**config.mk**
```make
export PLATFORM = ihp-sg13g2
export DESIGN_NAME = lcd_spi_writer
export DESIGN_NICKNAME = d
export VERILOG_FILES = /design/src/rtl/lcd_spi_pkg.sv /design/src/rtl/lcd_spi_tick.sv /design/src/rtl/lcd_spi_writer.sv
export SDC_FILE = /design/constraint.sdc
export NUM_CORES = 1
export LEC_CHECK = 0
export ABC_AREA = 1
export BUFFER_PORTS_ARGS = -buffer_cell sg13g2_buf_2
export CORE_ASPECT_RATIO = 1.2
export CORE_UTILIZATION = 25
export DETAILED_ROUTE_END_ITERATION = 16
export PLACE_DENSITY = 0.36
export REMOVE_ABC_BUFFERS = 1
export SKIP_CTS_REPAIR_TIMING = 1
export SLEW_MARGIN = 40
export SYNTH_ARGS = -nofsm -noshare
export SYNTH_HDL_FRONTEND = slang
export SYNTH_SLANG_ARGS = --single-unit
```
**constraint.sdc**
```tcl
create_clock -name sys_clk_50MHz -period 1.6 [get_ports sys_clk_50MHz]
set_input_delay 0.4 -clock sys_clk_50MHz [delete_from_list [all_inputs] [get_ports sys_clk_50MHz]]
set_output_delay 0.4 -clock sys_clk_50MHz [all_outputs]
set_load 0.03 [all_outputs]
```
**src/rtl/lcd_spi_pkg.sv**
```systemverilog
// Shared types and constants for the LCD SPI write path.
// Holds the serialiser state encoding and the DC line meanings.
package lcd_spi_pkg;

   typedef enum logic [1:0] {
      ST_IDLE,
      ST_SHIFT,
      ST_HOLD,
      ST_GAP
   } spi_state_t;

   localparam logic DC_CMD   = 1'b0;
   localparam logic DC_DATA  = 1'b1;
   localparam int   LCD_BITS = 8;

endpackage

```
**src/rtl/lcd_spi_tick.sv**
```systemverilog
// Half-period tick generator for the SPI serialiser.
// Held cleared while idle so the first tick lands exactly HALF_DIV cycles after launch.
module lcd_spi_tick #(
   parameter int HALF_DIV = 2
) (
   input  logic i_clk,
   input  logic i_rst,
   input  logic i_clear,
   output logic o_tick
);

   localparam int             CW   = $clog2(HALF_DIV + 1);
   localparam logic [CW-1:0]  LAST = CW'(HALF_DIV - 1);

   logic [CW-1:0] r_phase;

   always_ff @(posedge i_clk) begin
      if (i_rst || i_clear) begin
         r_phase <= '0;
      end else if (r_phase == LAST) begin
         r_phase <= '0;
      end else begin
         r_phase <= r_phase + CW'(1);
      end
   end

   assign o_tick = !i_clear && (r_phase == LAST);

endmodule

```
**src/rtl/lcd_spi_writer.sv**
```systemverilog
// Serialises 9-bit LCD write words (DC + byte) into a mode-0 SPI stream.
// A one-deep pending slot absorbs a request arriving while a word is in flight.
module lcd_spi_writer
   import lcd_spi_pkg::*;
#(
   parameter int HALF_DIV = 2,
   parameter int BITS     = LCD_BITS
) (
   input  logic       sys_clk_50MHz,
   input  logic       sys_rst,
   input  logic [8:0] data,
   input  logic       en_write,
   output logic       lcd_sclk,
   output logic       lcd_mosi,
   output logic       lcd_cs_n,
   output logic       lcd_dc,
   output logic       busy,
   output logic       wr_done,
   output logic       overflow
);

   spi_state_t       r_state;
   spi_state_t       w_nextState;
   logic [BITS-1:0]  r_shift;
   logic [3:0]       r_bitCnt;
   logic             r_pendValid;
   logic [8:0]       r_pendData;

   logic             w_tick;
   logic             w_launchable;
   logic             w_launch;
   logic [8:0]       w_launchWord;
   logic             w_fall;
   logic             w_lastFall;

   lcd_spi_tick #(.HALF_DIV(HALF_DIV)) u_tick (
      .i_clk   (sys_clk_50MHz),
      .i_rst   (sys_rst),
      .i_clear (r_state == ST_IDLE),
      .o_tick  (w_tick)
   );

   // The final GAP tick counts as idle so back-to-back words repeat every 18 half-periods.
   assign w_launchable = (r_state == ST_IDLE) || ((r_state == ST_GAP) && w_tick);
   assign w_launch     = w_launchable && (r_pendValid || en_write);
   assign w_launchWord = r_pendValid ? r_pendData : data;
   assign w_fall       = (r_state == ST_SHIFT) && w_tick && lcd_sclk;
   assign w_lastFall   = w_fall && (r_bitCnt == 4'(BITS - 1));
   assign busy         = (r_state != ST_IDLE) || r_pendValid;

   always_ff @(posedge sys_clk_50MHz) begin
      if (sys_rst) begin
         r_state <= ST_IDLE;
      end else begin
         r_state <= w_nextState;
      end
   end

   always_comb begin
      w_nextState = r_state;
      unique case (r_state)
         ST_IDLE:  if (w_launch)   w_nextState = ST_SHIFT;
         ST_SHIFT: if (w_lastFall) w_nextState = ST_HOLD;
         ST_HOLD:  if (w_tick)     w_nextState = ST_GAP;
         ST_GAP:   if (w_tick)     w_nextState = w_launch ? ST_SHIFT : ST_IDLE;
         default:                  w_nextState = ST_IDLE;
      endcase
   end

   // Pending data has priority at launch; a simultaneous request refills the freed slot.
   always_ff @(posedge sys_clk_50MHz) begin
      if (sys_rst) begin
         lcd_sclk    <= 1'b0;
         lcd_mosi    <= 1'b0;
         lcd_cs_n    <= 1'b1;
         lcd_dc      <= DC_CMD;
         wr_done     <= 1'b0;
         overflow    <= 1'b0;
         r_shift     <= '0;
         r_bitCnt    <= '0;
         r_pendValid <= 1'b0;
         r_pendData  <= '0;
      end else begin
         wr_done  <= 1'b0;
         overflow <= 1'b0;

         if (w_launch) begin
            r_shift  <= w_launchWord[BITS-1:0];
            lcd_dc   <= w_launchWord[8];
            lcd_cs_n <= 1'b0;
            lcd_mosi <= w_launchWord[BITS-1];
            lcd_sclk <= 1'b0;
            r_bitCnt <= '0;
         end else if ((r_state == ST_SHIFT) && w_tick) begin
            lcd_sclk <= !lcd_sclk;
            if (w_fall) begin
               if (r_bitCnt != 4'(BITS)) begin
                  r_bitCnt <= r_bitCnt + 4'd1;
               end
               if (r_bitCnt < 4'(BITS - 1)) begin
                  r_shift  <= {r_shift[BITS-2:0], 1'b0};
                  lcd_mosi <= r_shift[BITS-2];
               end
            end
         end else if ((r_state == ST_HOLD) && w_tick) begin
            lcd_cs_n <= 1'b1;
            wr_done  <= 1'b1;
         end

         if (en_write) begin
            if (w_launchable) begin
               if (r_pendValid) begin
                  r_pendData <= data;
               end
            end else if (!r_pendValid) begin
               r_pendData  <= data;
               r_pendValid <= 1'b1;
            end else begin
               overflow <= 1'b1;
            end
         end else if (w_launch) begin
            r_pendValid <= 1'b0;
         end
      end
   end

endmodule

```
**ihp-sg13g2_excerpts/config.mk**
```make
# Excerpt of ihp-sg13g2/config.mk
# The design's config.mk overrides what is set with ?=.
export DONT_USE_CELLS += \
sg13g2_lgcp_1 \
sg13g2_sighold \
sg13g2_slgcp_1 \
sg13g2_dfrbp_2
export CORE_MARGIN ?= 17.5
export PLACE_DENSITY ?= 0.65
export MIN_ROUTING_LAYER    ?= Metal2
export MAX_ROUTING_LAYER    ?= Metal5
```
**ihp-sg13g2_excerpts/tech.lef**
```lef
# Excerpt of ihp-sg13g2/lef/sg13g2_tech.lef
LAYER Metal1
  TYPE ROUTING ;
  DIRECTION HORIZONTAL ;
  PITCH 0.42 ;
  WIDTH 0.16 ;
END Metal1
LAYER Metal2
  TYPE ROUTING ;
  DIRECTION VERTICAL ;
  PITCH 0.48 ;
  WIDTH 0.20 ;
END Metal2
LAYER Metal3
  TYPE ROUTING ;
  DIRECTION HORIZONTAL ;
  PITCH 0.42 ;
  WIDTH 0.20 ;
END Metal3
LAYER Metal4
  TYPE ROUTING ;
  DIRECTION VERTICAL ;
  PITCH 0.48 ;
  WIDTH 0.20 ;
END Metal4
LAYER Metal5
  TYPE ROUTING ;
  DIRECTION HORIZONTAL ;
  PITCH 0.42 ;
  WIDTH 0.20 ;
END Metal5
# Excerpt of ihp-sg13g2/lef/sg13g2_stdcell.lef
SITE CoreSite
  CLASS CORE ;
  SIZE 0.48 BY 3.78 ;
END CoreSite
```
**ihp-sg13g2_excerpts/setRC.tcl**
```tcl
# Excerpt of ihp-sg13g2/setRC.tcl
# Resistance in kohm and capacitance in pF, per um of wire. Final timing uses extracted values instead.
set_layer_rc -layer Metal2 -resistance 2.53519E-03 -capacitance 1.69121E-04
set_layer_rc -layer Metal3 -resistance 1.54329E-03 -capacitance 1.82832E-04
set_layer_rc -layer Metal4 -resistance 6.31424E-04 -capacitance 1.66454E-04
set_layer_rc -layer Metal5 -resistance 6.84051E-04 -capacitance 8.57431E-05
set_wire_rc -signal -resistance 2.07259E-03 -capacitance 1.73072E-04
set_wire_rc -clock -resistance 2.48603E-03 -capacitance 1.44812E-04
```
**ihp-sg13g2_excerpts/cells.lib**
```liberty
/* An excerpt, not the whole library; the values are those that the flow read. It holds, for a
   selection of cell families, the type with the most instances after synthesis (run 1). Some cells
   of the worst setup path after synthesis (run 1) are included. Delay tables are given for some
   arcs of that path. Further tables are examples, with their first few index points only.
   Everything else is left out. */
/* ihp-sg13g2/lib/sg13g2_stdcell_typ_1p20V_25C.lib */
library (sg13g2_stdcell_typ_1p20V_25C) {
  delay_model : table_lookup;
  capacitive_load_unit (1,pf);
  leakage_power_unit : "1pW";
  time_unit : "1ns";
  voltage_unit : "1V";
  input_threshold_pct_fall : 50;
  input_threshold_pct_rise : 50;
  nom_temperature : 25;
  nom_voltage : 1.2;
  output_threshold_pct_fall : 50;
  output_threshold_pct_rise : 50;
  slew_lower_threshold_pct_fall : 20;
  slew_lower_threshold_pct_rise : 20;
  slew_upper_threshold_pct_fall : 80;
  slew_upper_threshold_pct_rise : 80;
  operating_conditions (sg13g2_stdcell_typ_1p20V_25C) {
    process : 1;
    temperature : 25;
    voltage : 1.2;
  }
  power_lut_template (POWER_7x7ds1) {
    variable_1 : input_transition_time;
    variable_2 : total_output_net_capacitance;
  }
  lu_table_template (TIMING_DELAY_7x7ds1) {
    variable_1 : input_net_transition;
    variable_2 : total_output_net_capacitance;
  }
  power_lut_template (passive_POWER_7x1ds1) {
    variable_1 : input_transition_time;
  }
  cell (sg13g2_a21oi_1) {
    area : 9.072;
    pin (Y) {
      direction : "output";
      function : "!((A1*A2)+B1)";
      max_capacitance : 0.3;
      timing () {
        related_pin : "A2";
        timing_sense : negative_unate;
        timing_type : combinational;
        cell_rise (TIMING_DELAY_7x7ds1) {
          index_1 ("0.0186, 0.0966, 0.174, 0.3294, 0.6408, 1.263, 2.5074");
          index_2 ("0.001, 0.0234, 0.039, 0.0648, 0.108, 0.18, 0.3");
          values ( \
            "0.0549455, 0.186451, 0.276798, 0.42621, 0.675843, 1.09195, 1.7847", \
            "0.0831245, 0.219637, 0.310125, 0.459486, 0.709508, 1.12567, 1.81979", \
            "0.100136, 0.247476, 0.338835, 0.488364, 0.738427, 1.15533, 1.84734", \
            "0.12236, 0.296557, 0.393826, 0.546295, 0.796906, 1.21322, 1.90683", \
            "0.149599, 0.375366, 0.487611, 0.654506, 0.914106, 1.33362, 2.02739", \
            "0.180584, 0.486707, 0.627909, 0.826543, 1.11728, 1.56075, 2.26428", \
            "0.221985, 0.635455, 0.826465, 1.08257, 1.43728, 1.94731, 2.70578" \
          );
        }
      }
    }
    pin (A1) {
      direction : "input";
      capacitance : 0.00301392;
    }
    pin (A2) {
      direction : "input";
      capacitance : 0.00304949;
    }
    pin (B1) {
      direction : "input";
      capacitance : 0.00287829;
    }
  }
  cell (sg13g2_dfrbpq_1) {
    area : 48.9888;
    cell_leakage_power : 510.516;
    pin (Q) {
      direction : "output";
      function : "IQ";
      max_capacitance : 0.3;
    }
    pin (CLK) {
      direction : "input";
      capacitance : 0.00276968;
      internal_power () {
        rise_power (passive_POWER_7x1ds1) {
          index_1 ("0.0186, 0.0966, 0.174");
          values ( \
            "0.0110468, 0.0106605, 0.0106869" \
          );
        }
      }
    }
    pin (D) {
      direction : "input";
      capacitance : 0.00141962;
    }
    pin (RESET_B) {
      direction : "input";
      capacitance : 0.00508666;
    }
    ff (IQ,IQN) {
      clear : "RESET_B'";
      clocked_on : "CLK";
      next_state : "D";
    }
  }
  cell (sg13g2_nand2_1) {
    area : 7.2576;
    cell_leakage_power : 81.2456;
    pin (Y) {
      direction : "output";
      function : "!(A*B)";
      max_capacitance : 0.3;
      internal_power () {
        related_pin : "B";
        rise_power (POWER_7x7ds1) {
          index_1 ("0.0186, 0.0966, 0.174");
          index_2 ("0.001, 0.0234");
          values ( \
            "0.00191815, 0.00206323", \
            "0.00176814, 0.00192937", \
            "0.00188254, 0.00186873" \
          );
        }
      }
    }
    pin (A) {
      direction : "input";
      capacitance : 0.00288593;
    }
    pin (B) {
      direction : "input";
      capacitance : 0.00297812;
    }
  }
  cell (sg13g2_nand2_2) {
    area : 10.8864;
    pin (Y) {
      direction : "output";
      function : "!(A*B)";
      max_capacitance : 0.6;
      timing () {
        related_pin : "B";
        timing_sense : negative_unate;
        timing_type : combinational;
        cell_fall (TIMING_DELAY_7x7ds1) {
          index_1 ("0.0186, 0.0966, 0.174, 0.3294, 0.6408, 1.263, 2.5074");
          index_2 ("0.001, 0.0468, 0.078, 0.1296, 0.216, 0.36, 0.6");
          values ( \
            "0.0335398, 0.133185, 0.199677, 0.309473, 0.493418, 0.799786, 1.31017", \
            "0.0573555, 0.170153, 0.237361, 0.347459, 0.53152, 0.838136, 1.34871", \
            "0.0707263, 0.201703, 0.271956, 0.383336, 0.567648, 0.874229, 1.38559", \
            "0.0874377, 0.253501, 0.332187, 0.450887, 0.638709, 0.946017, 1.45676", \
            "0.109149, 0.33448, 0.431088, 0.567201, 0.771483, 1.08904, 1.60204", \
            "0.141235, 0.454795, 0.580609, 0.752435, 0.993675, 1.34648, 1.8855", \
            "0.190172, 0.620193, 0.797667, 1.02807, 1.33693, 1.76615, 2.37824" \
          );
        }
      }
    }
    pin (A) {
      direction : "input";
      capacitance : 0.00559162;
    }
    pin (B) {
      direction : "input";
      capacitance : 0.00571313;
    }
  }
  cell (sg13g2_nor2_1) {
    area : 7.2576;
    cell_leakage_power : 82.9235;
    pin (Y) {
      direction : "output";
      function : "!(A+B)";
      max_capacitance : 0.3;
    }
    pin (A) {
      direction : "input";
      capacitance : 0.00304068;
    }
    pin (B) {
      direction : "input";
      capacitance : 0.00291906;
    }
  }
  cell (sg13g2_o21ai_1) {
    area : 9.072;
    cell_leakage_power : 126.64;
    pin (Y) {
      direction : "output";
      function : "!((A1+A2)*B1)";
      max_capacitance : 0.3;
    }
    pin (A1) {
      direction : "input";
      capacitance : 0.00337155;
    }
    pin (A2) {
      direction : "input";
      capacitance : 0.0033406;
    }
    pin (B1) {
      direction : "input";
      capacitance : 0.00320963;
    }
  }
}
```
# --- Use of the excerpt's cells after synthesis (run 1) ---
synth_cells_by_type:
  columns: ["cell_type", "count", "area_um2"]
  rows:
  - ["nand2_1", 49, 355.6]
  - ["dfrbpq_1", 31, 1518.7]
  - ["o21ai_1", 31, 281.2]
  - ["nor2_1", 29, 210.5]
  - ["a21oi_1", 15, 136.1]
  - ["nand2_2", 6, 65.3]
  - ["types not in the excerpt (20)", 70, 626.0]
  - ["all cells", 231, 3193.3]

# --- Worst setup path after synthesis (run 1), arc by arc ---
# Ideal clock, no wire load.
synth_launch:
  kind: "input -> register"
  input_arrival_ns: 0.4000
synth_arcs:
  columns: ["cell_type", "arc", "edge_in_out", "input_slew_ns", "fanout", "output_load_pF", "cell_delay_ns"]
  rows:
  - ["inv_1", "A->Y", "fall->rise", 0.0000, 3, 0.0147, 0.0519]
  - ["nand2_2", "B->Y", "rise->fall", 0.0637, 7, 0.0203, 0.0925]
  - ["nand3_1", "C->Y", "fall->rise", 0.0780, 1, 0.0027, 0.0601]
  - ["buf_2", "A->X", "rise->rise", 0.0425, 4, 0.0214, 0.0990]
  - ["buf_4", "A->X", "rise->rise", 0.0554, 10, 0.0316, 0.1157]
  - ["nand3_1", "C->Y", "rise->fall", 0.0494, 1, 0.0030, 0.0796]
  - ["a21oi_1", "A2->Y", "fall->rise", 0.0546, 1, 0.0014, 0.0704]
synth_path_end:
  arrival_ns: 0.9692
  required_time_ns: 1.4738
  path_slack_ns: 0.5046

==> metrics.txt, run 1 <==
routed length on Metal2 3.17 mm; Ports 19; GRT Util Overall 4.04%; Antenna Cells 0; fin. max-slew vios 0; Die H 159 microns; post-route minimum period 1.22 ns; Gate power share 37.1%; post-synth top area share 47.6%; Syn. warnings 1; area delta synth->final 16.3%; pin count of the biggest net entering global routing 9; TritonCTS Buffers 9; CTS tree built; Yosys cell types 26; PortBufs 18; final worst-path cycle share 76.0%; Crit Reg-Reg Endpoint lcd_mosi; Endpoint, Worst Hold u_tick.r_phase[1]; Syn Inst Count 231; H-tree depth 3; Root Buffer buf_4; total core area 0.0124 sq mm; CP Class flip-flop to flip-flop; area of the multi-input gates 0.00142 sq mm; f_max 822 MHz; Die Wd 138 microns; Worst Hold Depth 1; dominant synthesized flop cell dfrbpq_1; maximum VDD drop 11.0 mV; pre-CTS setup slack 0.250 ns; Pwr per Cell Area 803 mW/mm^2; HP Class flip-flop to flip-flop; global placer's final weighted congestion 0.454; R2R setup slack 0.38 ns; HP Start u_tick.r_phase[1]; antenna violations before repair 0; fin worst setup slack 0.384 ns; final hold violations 0; clock slew at reported path FFs 0.04 ns; Metal4 Routed Length 64 microns; router iterations before antenna repair 4; ANT nets after route 0; share of layout cells above drive strength 1 13.9%; via count 1540; sw power 1.03 mW; Cells after DPL 285; P_int 1.95 mW; worst path required time 1.71 ns; outcome finished clean; # fillers 895; residual DRC count 0; Yosys top cell by area dfrbpq_1; vias in the first global route 1637; vias per cell 5.22; final non-filler cell total 295; WL Metal3 2.65 mm; site row count 32; DR WL/cell 19.9 microns; Max-cap violations 0; Worst Skew 0.00500 ns; total gr overflow 0; # Taps 0; final wirelength 5.88 mm; Highest Signal Layer Metal4; worst slew pin tran 0.202 ns; Hold Slack 0.292 ns; global-route wire length before repair 9.63 mm; count leader, synth nand2_1; CP Capture Type flip-flop; Post-Syn Area 0.00319 sq mm; Rel. slew slack 92.0%; Synth area leaders dfrbpq_1 (48%), nand2_1 (11%), o21ai_1 (8.8%), nor2_1 (6.6%), nand3_1 (4.5%); final setup fails 0; sequential share of power 49.0%; Clock Sinks 31; detailed placement HPWL 4.55 mm; Sw Ratio 34.6%; RSZ-0062 raised after global routing no; Initial Util 25.7%; Seq/Total Area, Yosys 47.6%; post-synthesis register bit count 31; crit start category flip-flop; clock tree buffer depth 2; part of the power in the clock network 13.9%; Die ar. 0.0219 sq mm; Worst EP arrival 1.32 ns; most frequent cells after synthesis nand2_1 (49), dfrbpq_1 (31), o21ai_1 (31), nor2_1 (29), inv_1 (20); CP Max Fanout 8; max-fanout violation count 0; design area 0.00371 sq mm; fin nets 308; Worst-Skew Late Latency 0.23 ns; Leak 546 nW; Worst R2R Start r_state[1]; initial DRC count 53; placed instance area 0.00358 sq mm; post-layout util 29.9%; setup TNS 0 ns; Syn Area/Cell 13.8 sq um; Power Total 2.98 mW; R2R cell count 7; Sequential Area 0.00152 sq mm
==> cell type report <==
type / count / area share (%)
Tie cell: 31 / 6.06
Timing Repair Buffer: 33 / 7.43
Multi-Input combinational cell: 167 / 38.3
Inverter: 23 / 3.71
Clock buffer: 9 / 3.52
Sequential cell: 31 / 40.9
Clock inverter: 1 / 0.147
==> flip-flops by register name, summed over array words and instances (netlist names) <==
| register | cells |
|---|---|
| lcd_cs_n | 1 |
| lcd_dc | 1 |
| lcd_mosi | 1 |
| lcd_sclk | 1 |
| overflow | 1 |
| r_bitCnt | 4 |
| r_pendData | 9 |
| r_pendValid | 1 |
| r_shift | 7 |
| r_state | 2 |
| u_tick.r_phase | 2 |
| wr_done | 1 |
==> per-layer routing <==
metal | GRT usage [%] | vias to the layer above
Metal1 | - | 869
Metal2 | 9.87 | 661
Metal3 | 6.66 | 10
Metal4 | 0 | 0
Metal5 | 0 | -
==> cells in the final DEF (no fill, tap or decap) <==
| cell | count |
|---|---|
| nor2_1 | 29 |
| buf_4 | 9 |
| o21ai_1 | 31 |
| xor2_1 | 1 |
| tiehi | 31 |
| xnor2_1 | 2 |
| nand3b_1 | 1 |
| and2_1 | 2 |
| nand2_1 | 49 |
| buf_2 | 20 |
| inv_2 | 1 |
| nor2b_1 | 3 |
| dfrbpq_1 | 31 |
| nand3_1 | 16 |
| buf_1 | 13 |
| nor2_2 | 1 |
| nand2b_1 | 2 |
| a21oi_1 | 15 |
| inv_4 | 2 |
| nand4_1 | 1 |
| a21oi_2 | 1 |
| nand2_2 | 6 |
| nor3_2 | 1 |
| inv_1 | 21 |
| nor3_1 | 6 |
==> power by group through the flow <==
| stage | sequential (mW) | combinational, mW | clock [mW] |
|---|---|---|---|
| after floorplan | 1.50 | 0.724 | 0 |
| after global placement | 1.48 | 1.12 | 0 |
| after detailed placement | 1.48 | 1.12 | 0 |
| after CTS | 1.46 | 1.12 | 0.436 |
| after global routing | 1.48 | 1.28 | 0.469 |
| final | 1.46 | 1.11 | 0.414 |
==> worst max-delay path by stage <==
stage                      startpoint          to  slack, ns
after global routing       r_state[1]  r_shift[0]       0.23
final                      r_state[1]    lcd_mosi       0.38
after CTS                  r_state[1]    lcd_mosi       0.35
after global placement       en_write    lcd_mosi       0.29
after detailed placement     en_write    lcd_mosi       0.25
after floorplan           r_pendValid    lcd_mosi       0.11
==> cells by family (layout without fill, tap and decap cells) <==
| group | count (synthesis) | after routing | synth area share, % |
|---|---|---|---|
| compound gates | 47 | 47 | 13.5 |
| xor+xnor | 3 | 3 | 1.36 |
| buf+inv | 32 | 66 | 7.73 |
| flops | 31 | 31 | 47.6 |
| other cells | 1 | 31 | 0.227 |
| simple gates | 117 | 117 | 29.6 |
==> worst max-delay path, stage by stage, from the launching register on <==
cell and delay [ns]:
dfrbpq_1 0.27, xnor2_1 0.16, nand3_1 0.20, buf_2 0.17, buf_1 0.11, o21ai_1 0.10, nor2b_1 0.04, nor2_1 0.05
(Power assumes the default switching activity.)
==> inputs of run 2 (changes only) <==
- PLACE_DENSITY: 0.36 -> 0.38
- clock period: 1.6 -> 1.1 ns (I/O delays scaled with it)
==> metrics.txt, run 2 (synthesis results as in run 1) <==
final wirelength 5.87 mm (-0.24%); post-route minimum period 1.02 ns; global-route wire length before repair 9.53 mm (-1.1%); maximum VDD drop 9.31 mV (-16%); Die H 159 microns (unchanged); f_max 981 MHz; max-fanout violation count 0 (unchanged); detailed placement HPWL 4.59 mm (+0.84%); Buffers & Inverters on Critical Path 3 (+1); fin nets 323 (+4.9%); clock slew at reported path FFs 0.04 ns (about the same); Worst R2R Start u_tick.r_phase[1]; # Taps 0 (unchanged); design area 0.00391 sq mm (+5.3%); CP Class flip-flop to output pin; Die Wd 138 microns (unchanged); PortBufs 18 (unchanged); R2R setup slack 0.09 ns (-0.29 ns); GRT Util Overall 3.99% (-0.055 points); most frequent cells in the layout nand2_1 (47), o21ai_1 (31), tiehi (31), nor2_1 (29), dfrbpq_1 (28); TritonCTS Buffers 9 (unchanged); Cells after DPL 300 (+5.3%); router iterations before antenna repair 4 (unchanged); Initial Util 25.7% (unchanged); Clock Sinks 31 (unchanged); WL Metal3 2.61 mm (-1.3%); final hold violations 0 (unchanged); max reg flops 9 (unchanged); Crit-path slowest cell dfrbpq_1; Die ar. 0.0219 sq mm (unchanged); fin. max-slew vios 0 (unchanged); via count 1559 (+1.2%); Worst Skew 0.00428 ns (-0.000720 ns); total core area 0.0124 sq mm (unchanged); placed instance area 0.00375 sq mm (+4.9%); Critical Path Max Stage Delay 0.20 ns (-0.07 ns); Worst-Skew Late Latency 0.23 ns (about the same); H-tree depth 3 (unchanged); CP Capture Type output pin; post-layout util 31.5% (+1.6 points); most common cell after layout, fill and taps aside nand2_1; Root Buffer buf_4; DR WL/cell 18.9 microns (-5.1%); fin worst setup slack 0.0810 ns (-0.303 ns); Power Total 4.65 mW (+56%); outcome finished clean; worst path required time 0.82 ns (-0.89 ns); Max-cap violations 0 (unchanged); Worst path top cell family by delay buffers and inverters; clock tree buffer depth 2 (unchanged); global placer's final weighted congestion 0.460 (+1.3%); total gr overflow 0 (unchanged); number of cells on the critical path 4 (-3); Worst EP arrival 0.74 ns (-0.58 ns); routed length on Metal2 3.23 mm (+1.8%); crit start category flip-flop; antenna violations before repair 0 (unchanged); final non-filler cell total 310 (+5.1%); Crit Reg-Reg Endpoint r_shift[4]; most flop-heavy register r_pendData; Worst Hold Depth 1 (unchanged); CTS tree built; Rel. slew slack 92.4% (+0.44 points); Ports 19 (unchanged); Pwr per Cell Area 1190 mW/mm^2 (+48%); final setup fails 0 (unchanged); RSZ-0062 raised after global routing yes; residual DRC count 0 (unchanged); pre-CTS setup slack 0.0317 ns (-0.218 ns); CP cell instances inv_1 > buf_1 > nand2_2 > buf_4; crit path from r_pendValid; Worst Setup EP busy; Metal4 Routed Length 27 microns (-58%); Top Registers r_pendData: 9 flops, r_shift: 7 flops, r_bitCnt: 4 flops; CP Max Fanout 3 (-5); Leak 537 nW (-1.7%); pin count of the biggest net entering global routing 9 (unchanged); initial DRC count 72 (+36%); vias in the first global route 1646 (+0.55%); Antenna Cells 0 (unchanged); area delta synth->final 22.5%; ANT nets after route 0 (unchanged); vias per cell 5.03 (-3.7%); worst slew pin tran 0.191 ns (-0.0110 ns); site row count 32 (unchanged); R2R cell count 8 (+1); share of layout cells above drive strength 1 18.7% (+4.8 points); HP Class flip-flop to flip-flop; final worst-path cycle share 92.6%
## run 2: cell types whose count changed in the layout (fill, tap and decap cells not counted)
| cell | change |
|---|---|
| nand2_1 | -2 |
| dfrbpq_1 | -3 |
| buf_4 | +2 |
| buf_1 | +3 |
| buf_2 | +7 |
| buf_8 | +3 |
| nand2_2 | +2 |
| dfrbpq_2 | +3 |
## run 2: cell type report
type	instances	area (sq um)
fill	876	8510
sequential	31	1520
multi-input combinational	167	1430
timing repair buffer	48	461
tie	31	225
inverter	23	138
clock buffer	9	131
clock inverter	1	5.44
## run 2: how the worst min path moves through the flow
stage                      start                end  slack, ns
5_1_grt        u_tick.r_phase[0]  u_tick.r_phase[0]       0.30
2_1_floorplan  u_tick.r_phase[1]  u_tick.r_phase[1]       0.27
4_1_cts        u_tick.r_phase[1]  u_tick.r_phase[1]       0.29
3_3_place_gp              lcd_dc             lcd_dc       0.28
3_5_place_dp   u_tick.r_phase[1]  u_tick.r_phase[1]       0.28
6_report       u_tick.r_phase[0]  u_tick.r_phase[0]       0.28
## run 2: metal layers
metal	track usage (%)	vias to the layer above	share of wire, %
Metal2	9.96	649	55
Metal1	-	899	-
Metal3	6.41	11	45
Metal5	0	-	0
Metal4	0	0	0.46
## run 2: metrics by stage
| step | TNS (ns) | hold slack [ns] |
|---|---|---|
| after floorplan | -5.21 | 0.270 |
| after global placement | 0 | 0.277 |
| after detailed placement | 0 | 0.282 |
| after CTS | 0 | 0.293 |
| after global routing | -0.0121 | 0.304 |
| final | 0 | 0.283 |
## run 2: power breakdown
group / total [mW] / internal (mW) / switching [mW]
registers: 2.12 / 1.99 / 0.130
logic: 1.94 / 0.814 / 1.13
clock network: 0.586 / 0.301 / 0.284
total: 4.65 / 3.11 / 1.54
==> inputs of run 3 (changes only) <==
- CTS_BUF_LIST: unset -> sg13g2_buf_16
==> metrics.txt, run 3 (synthesis results as in run 1) <==
outcome finished clean; R2R setup slack 0.11 ns (+0.02 ns); CP Class flip-flop to output pin; site row count 32 (unchanged); worst path required time 0.82 ns (about the same); max-fanout violation count 0 (unchanged); Top Registers r_pendData: 9 flops, r_shift: 7 flops, r_bitCnt: 4 flops; Die Wd 138 microns (unchanged); detailed placement HPWL 4.59 mm (unchanged); area delta synth->final 31.7%; Worst EP arrival 0.73 ns (about the same); Max-cap violations 0 (unchanged); vias in the first global route 1646 (unchanged); vias per cell 4.99 (-0.83%); WL Metal3 2.64 mm (+1.0%); clock tree buffer depth 2 (unchanged); Worst Skew 0.000667 ns (-0.00361 ns); HP Start u_tick.r_phase[0]; initial DRC count 111 (+54%); P_int 4.00 mW (+29%); CP Max Fanout 6 (+3); part of the power in the clock network 28.5% (+16 points); TritonCTS Buffers 9 (unchanged); global placer's final weighted congestion 0.460 (unchanged); Metal4 Routed Length 11 microns (-59%); Endpoint, Worst Hold u_tick.r_phase[0]; Sw Ratio 29.6% (-3.6 points); Power Total 5.69 mW (+22%); H-tree depth 3 (unchanged); Antenna Cells 0 (unchanged); Rel. slew slack 92.1% (-0.30 points); f_max 996 MHz (+1.5%); # fillers 861 (-1.7%); R2R cell count 10 (+2); sequential share of power 37.4% (-8.2 points); Buffers & Inverters on Critical Path 2 (-1); most flop-heavy register r_pendData; ANT nets after route 0 (unchanged); max reg flops 9 (unchanged); final setup fails 0 (unchanged); Root Buffer buf_16; Die ar. 0.0219 sq mm (unchanged); Crit Reg-Reg Endpoint r_shift[6]; GRT Util Overall 4.06% (+0.073 points); global-route wire length before repair 9.53 mm (about the same); total core area 0.0124 sq mm (unchanged); Critical Path Max Stage Delay 0.20 ns (about the same); Ports 19 (unchanged); residual DRC count 0 (unchanged); post-route minimum period 1.00 ns (-0.0150 ns); DR WL/cell 18.8 microns (-0.50%); most common cell after layout, fill and taps aside nand2_1; Initial Util 25.7% (unchanged); most frequent cells in the layout nand2_1 (48), o21ai_1 (31), tiehi (31); Worst path top cell family by delay flip-flops; router iterations before antenna repair 4 (unchanged); final worst-path cycle share 91.3% (-1.4 points); sw power 1.68 mW (+9.2%); pin count of the biggest net entering global routing 9 (unchanged); PortBufs 18 (unchanged); Crit-path slowest cell dfrbpq_2; Worst R2R Start u_tick.r_phase[1]; fin worst setup slack 0.0960 ns (+0.0150 ns); CTS tree built; routed length on Metal2 3.24 mm (+0.50%); number of cells on the critical path 4 (unchanged); pre-CTS setup slack 0.0317 ns (unchanged); Worst-Skew Late Latency 0.16 ns (-0.07 ns); antenna violations before repair 0 (unchanged); worst slew pin tran 0.198 ns (+0.00740 ns); Worst Hold Depth 1 (unchanged); clock slew at reported path FFs 0.02 ns (-0.02 ns); Pwr per Cell Area 1350 mW/mm^2 (+14%); final hold violations 0 (unchanged); final wirelength 5.90 mm (+0.46%); via count 1561 (+0.13%); total gr overflow 0 (unchanged); # Taps 0 (unchanged); CP cell instances buf_1 > nor2_1 > nand2_1 > buf_2; crit start category flip-flop; Gate power share 34.1% (-7.7 points); Clock Sinks 31 (unchanged); fin. max-slew vios 0 (unchanged); share of layout cells above drive strength 1 18.5% (-0.18 points); Leak 527 nW (-1.9%); CP Capture Type output pin; fin nets 326 (+0.93%); maximum VDD drop 9.90 mV (+6.4%); HP Class flip-flop to flip-flop; Die H 159 microns (unchanged)
run 3: changes by cell type in the layout (fill, tap and decap cells not counted):
cell / previous run / this run
buf_4: 11 / 1
buf_2: 27 / 28
buf_16: 0 / 9
nor2_1: 29 / 28
nor2_2: 1 / 2
buf_1: 16 / 19
nand2_1: 47 / 48
nand2_2: 8 / 7
run 3: metrics by stage:
stage          hold WS (ns)  instance area [sq um]  cells  setup TNS [ns]  utilization [%]
2_1_floorplan         0.270                   3300    252           -5.21                -
3_3_place_gp          0.277                   3750    300               0             30.2
3_5_place_dp          0.282                   3750    300               0             30.2
4_1_cts               0.288                   4170    310               0             33.5
5_1_grt               0.300                   4210    313        -0.00161             33.8
6_report              0.279                   4210    313               0             33.8
run 3: how the worst max path moves through the flow:
stage / end / slack [ns] / start
floorplan: lcd_mosi / -0.39 / r_pendValid
global placement: r_shift[6] / 0.02 / en_write
detailed placement: r_shift[6] / 0.03 / en_write
CTS: r_shift[4] / 0.03 / r_state[0]
global route: r_shift[6] / -0.002 / u_tick.r_phase[1]
finish: busy / 0.1 / r_state[0]
run 3: routing by layer:
layer	vias to the layer above	share of wire, %	GRT usage [%]
Metal1	911	-	-
Metal4	0	0.19	0
Metal5	-	0	0
Metal2	644	55	10.1
Metal3	6	45	6.58
run 3: final cells by class:
class	count	area [sq um]	share of cell area [%]
Tie cell	31	225	5.35
Clock buffer	9	408	9.71
Multi-Input combinational cell	167	1430	34.0
Sequential cell	31	1520	36.2
Inverter	23	138	3.28
Timing Repair Buffer	51	477	11.3
Clock inverter	1	5.44	0.129
run 3: worst register-to-register path, stage delays in order, from the launching register on:
cell and delay (ns):
dfrbpq_1 0.18, inv_2 0.04, nand2_2 0.09, nand2_2 0.07
nand3_1 0.11, buf_8 0.12, buf_8 0.08, nand2_1 0.03
nand2_1 0.06, nand2_1 0.04, a21oi_1 0.05
run 3: power groups by stage:
stage,clock network (mW),logic (mW),registers [mW]
finish,1.62,1.94,2.12
global route,1.71,2.21,2.16
CTS,1.66,1.93,2.12
detailed placement,0,1.92,2.13
global placement,0,1.95,2.14
floorplan,0,1.05,2.19
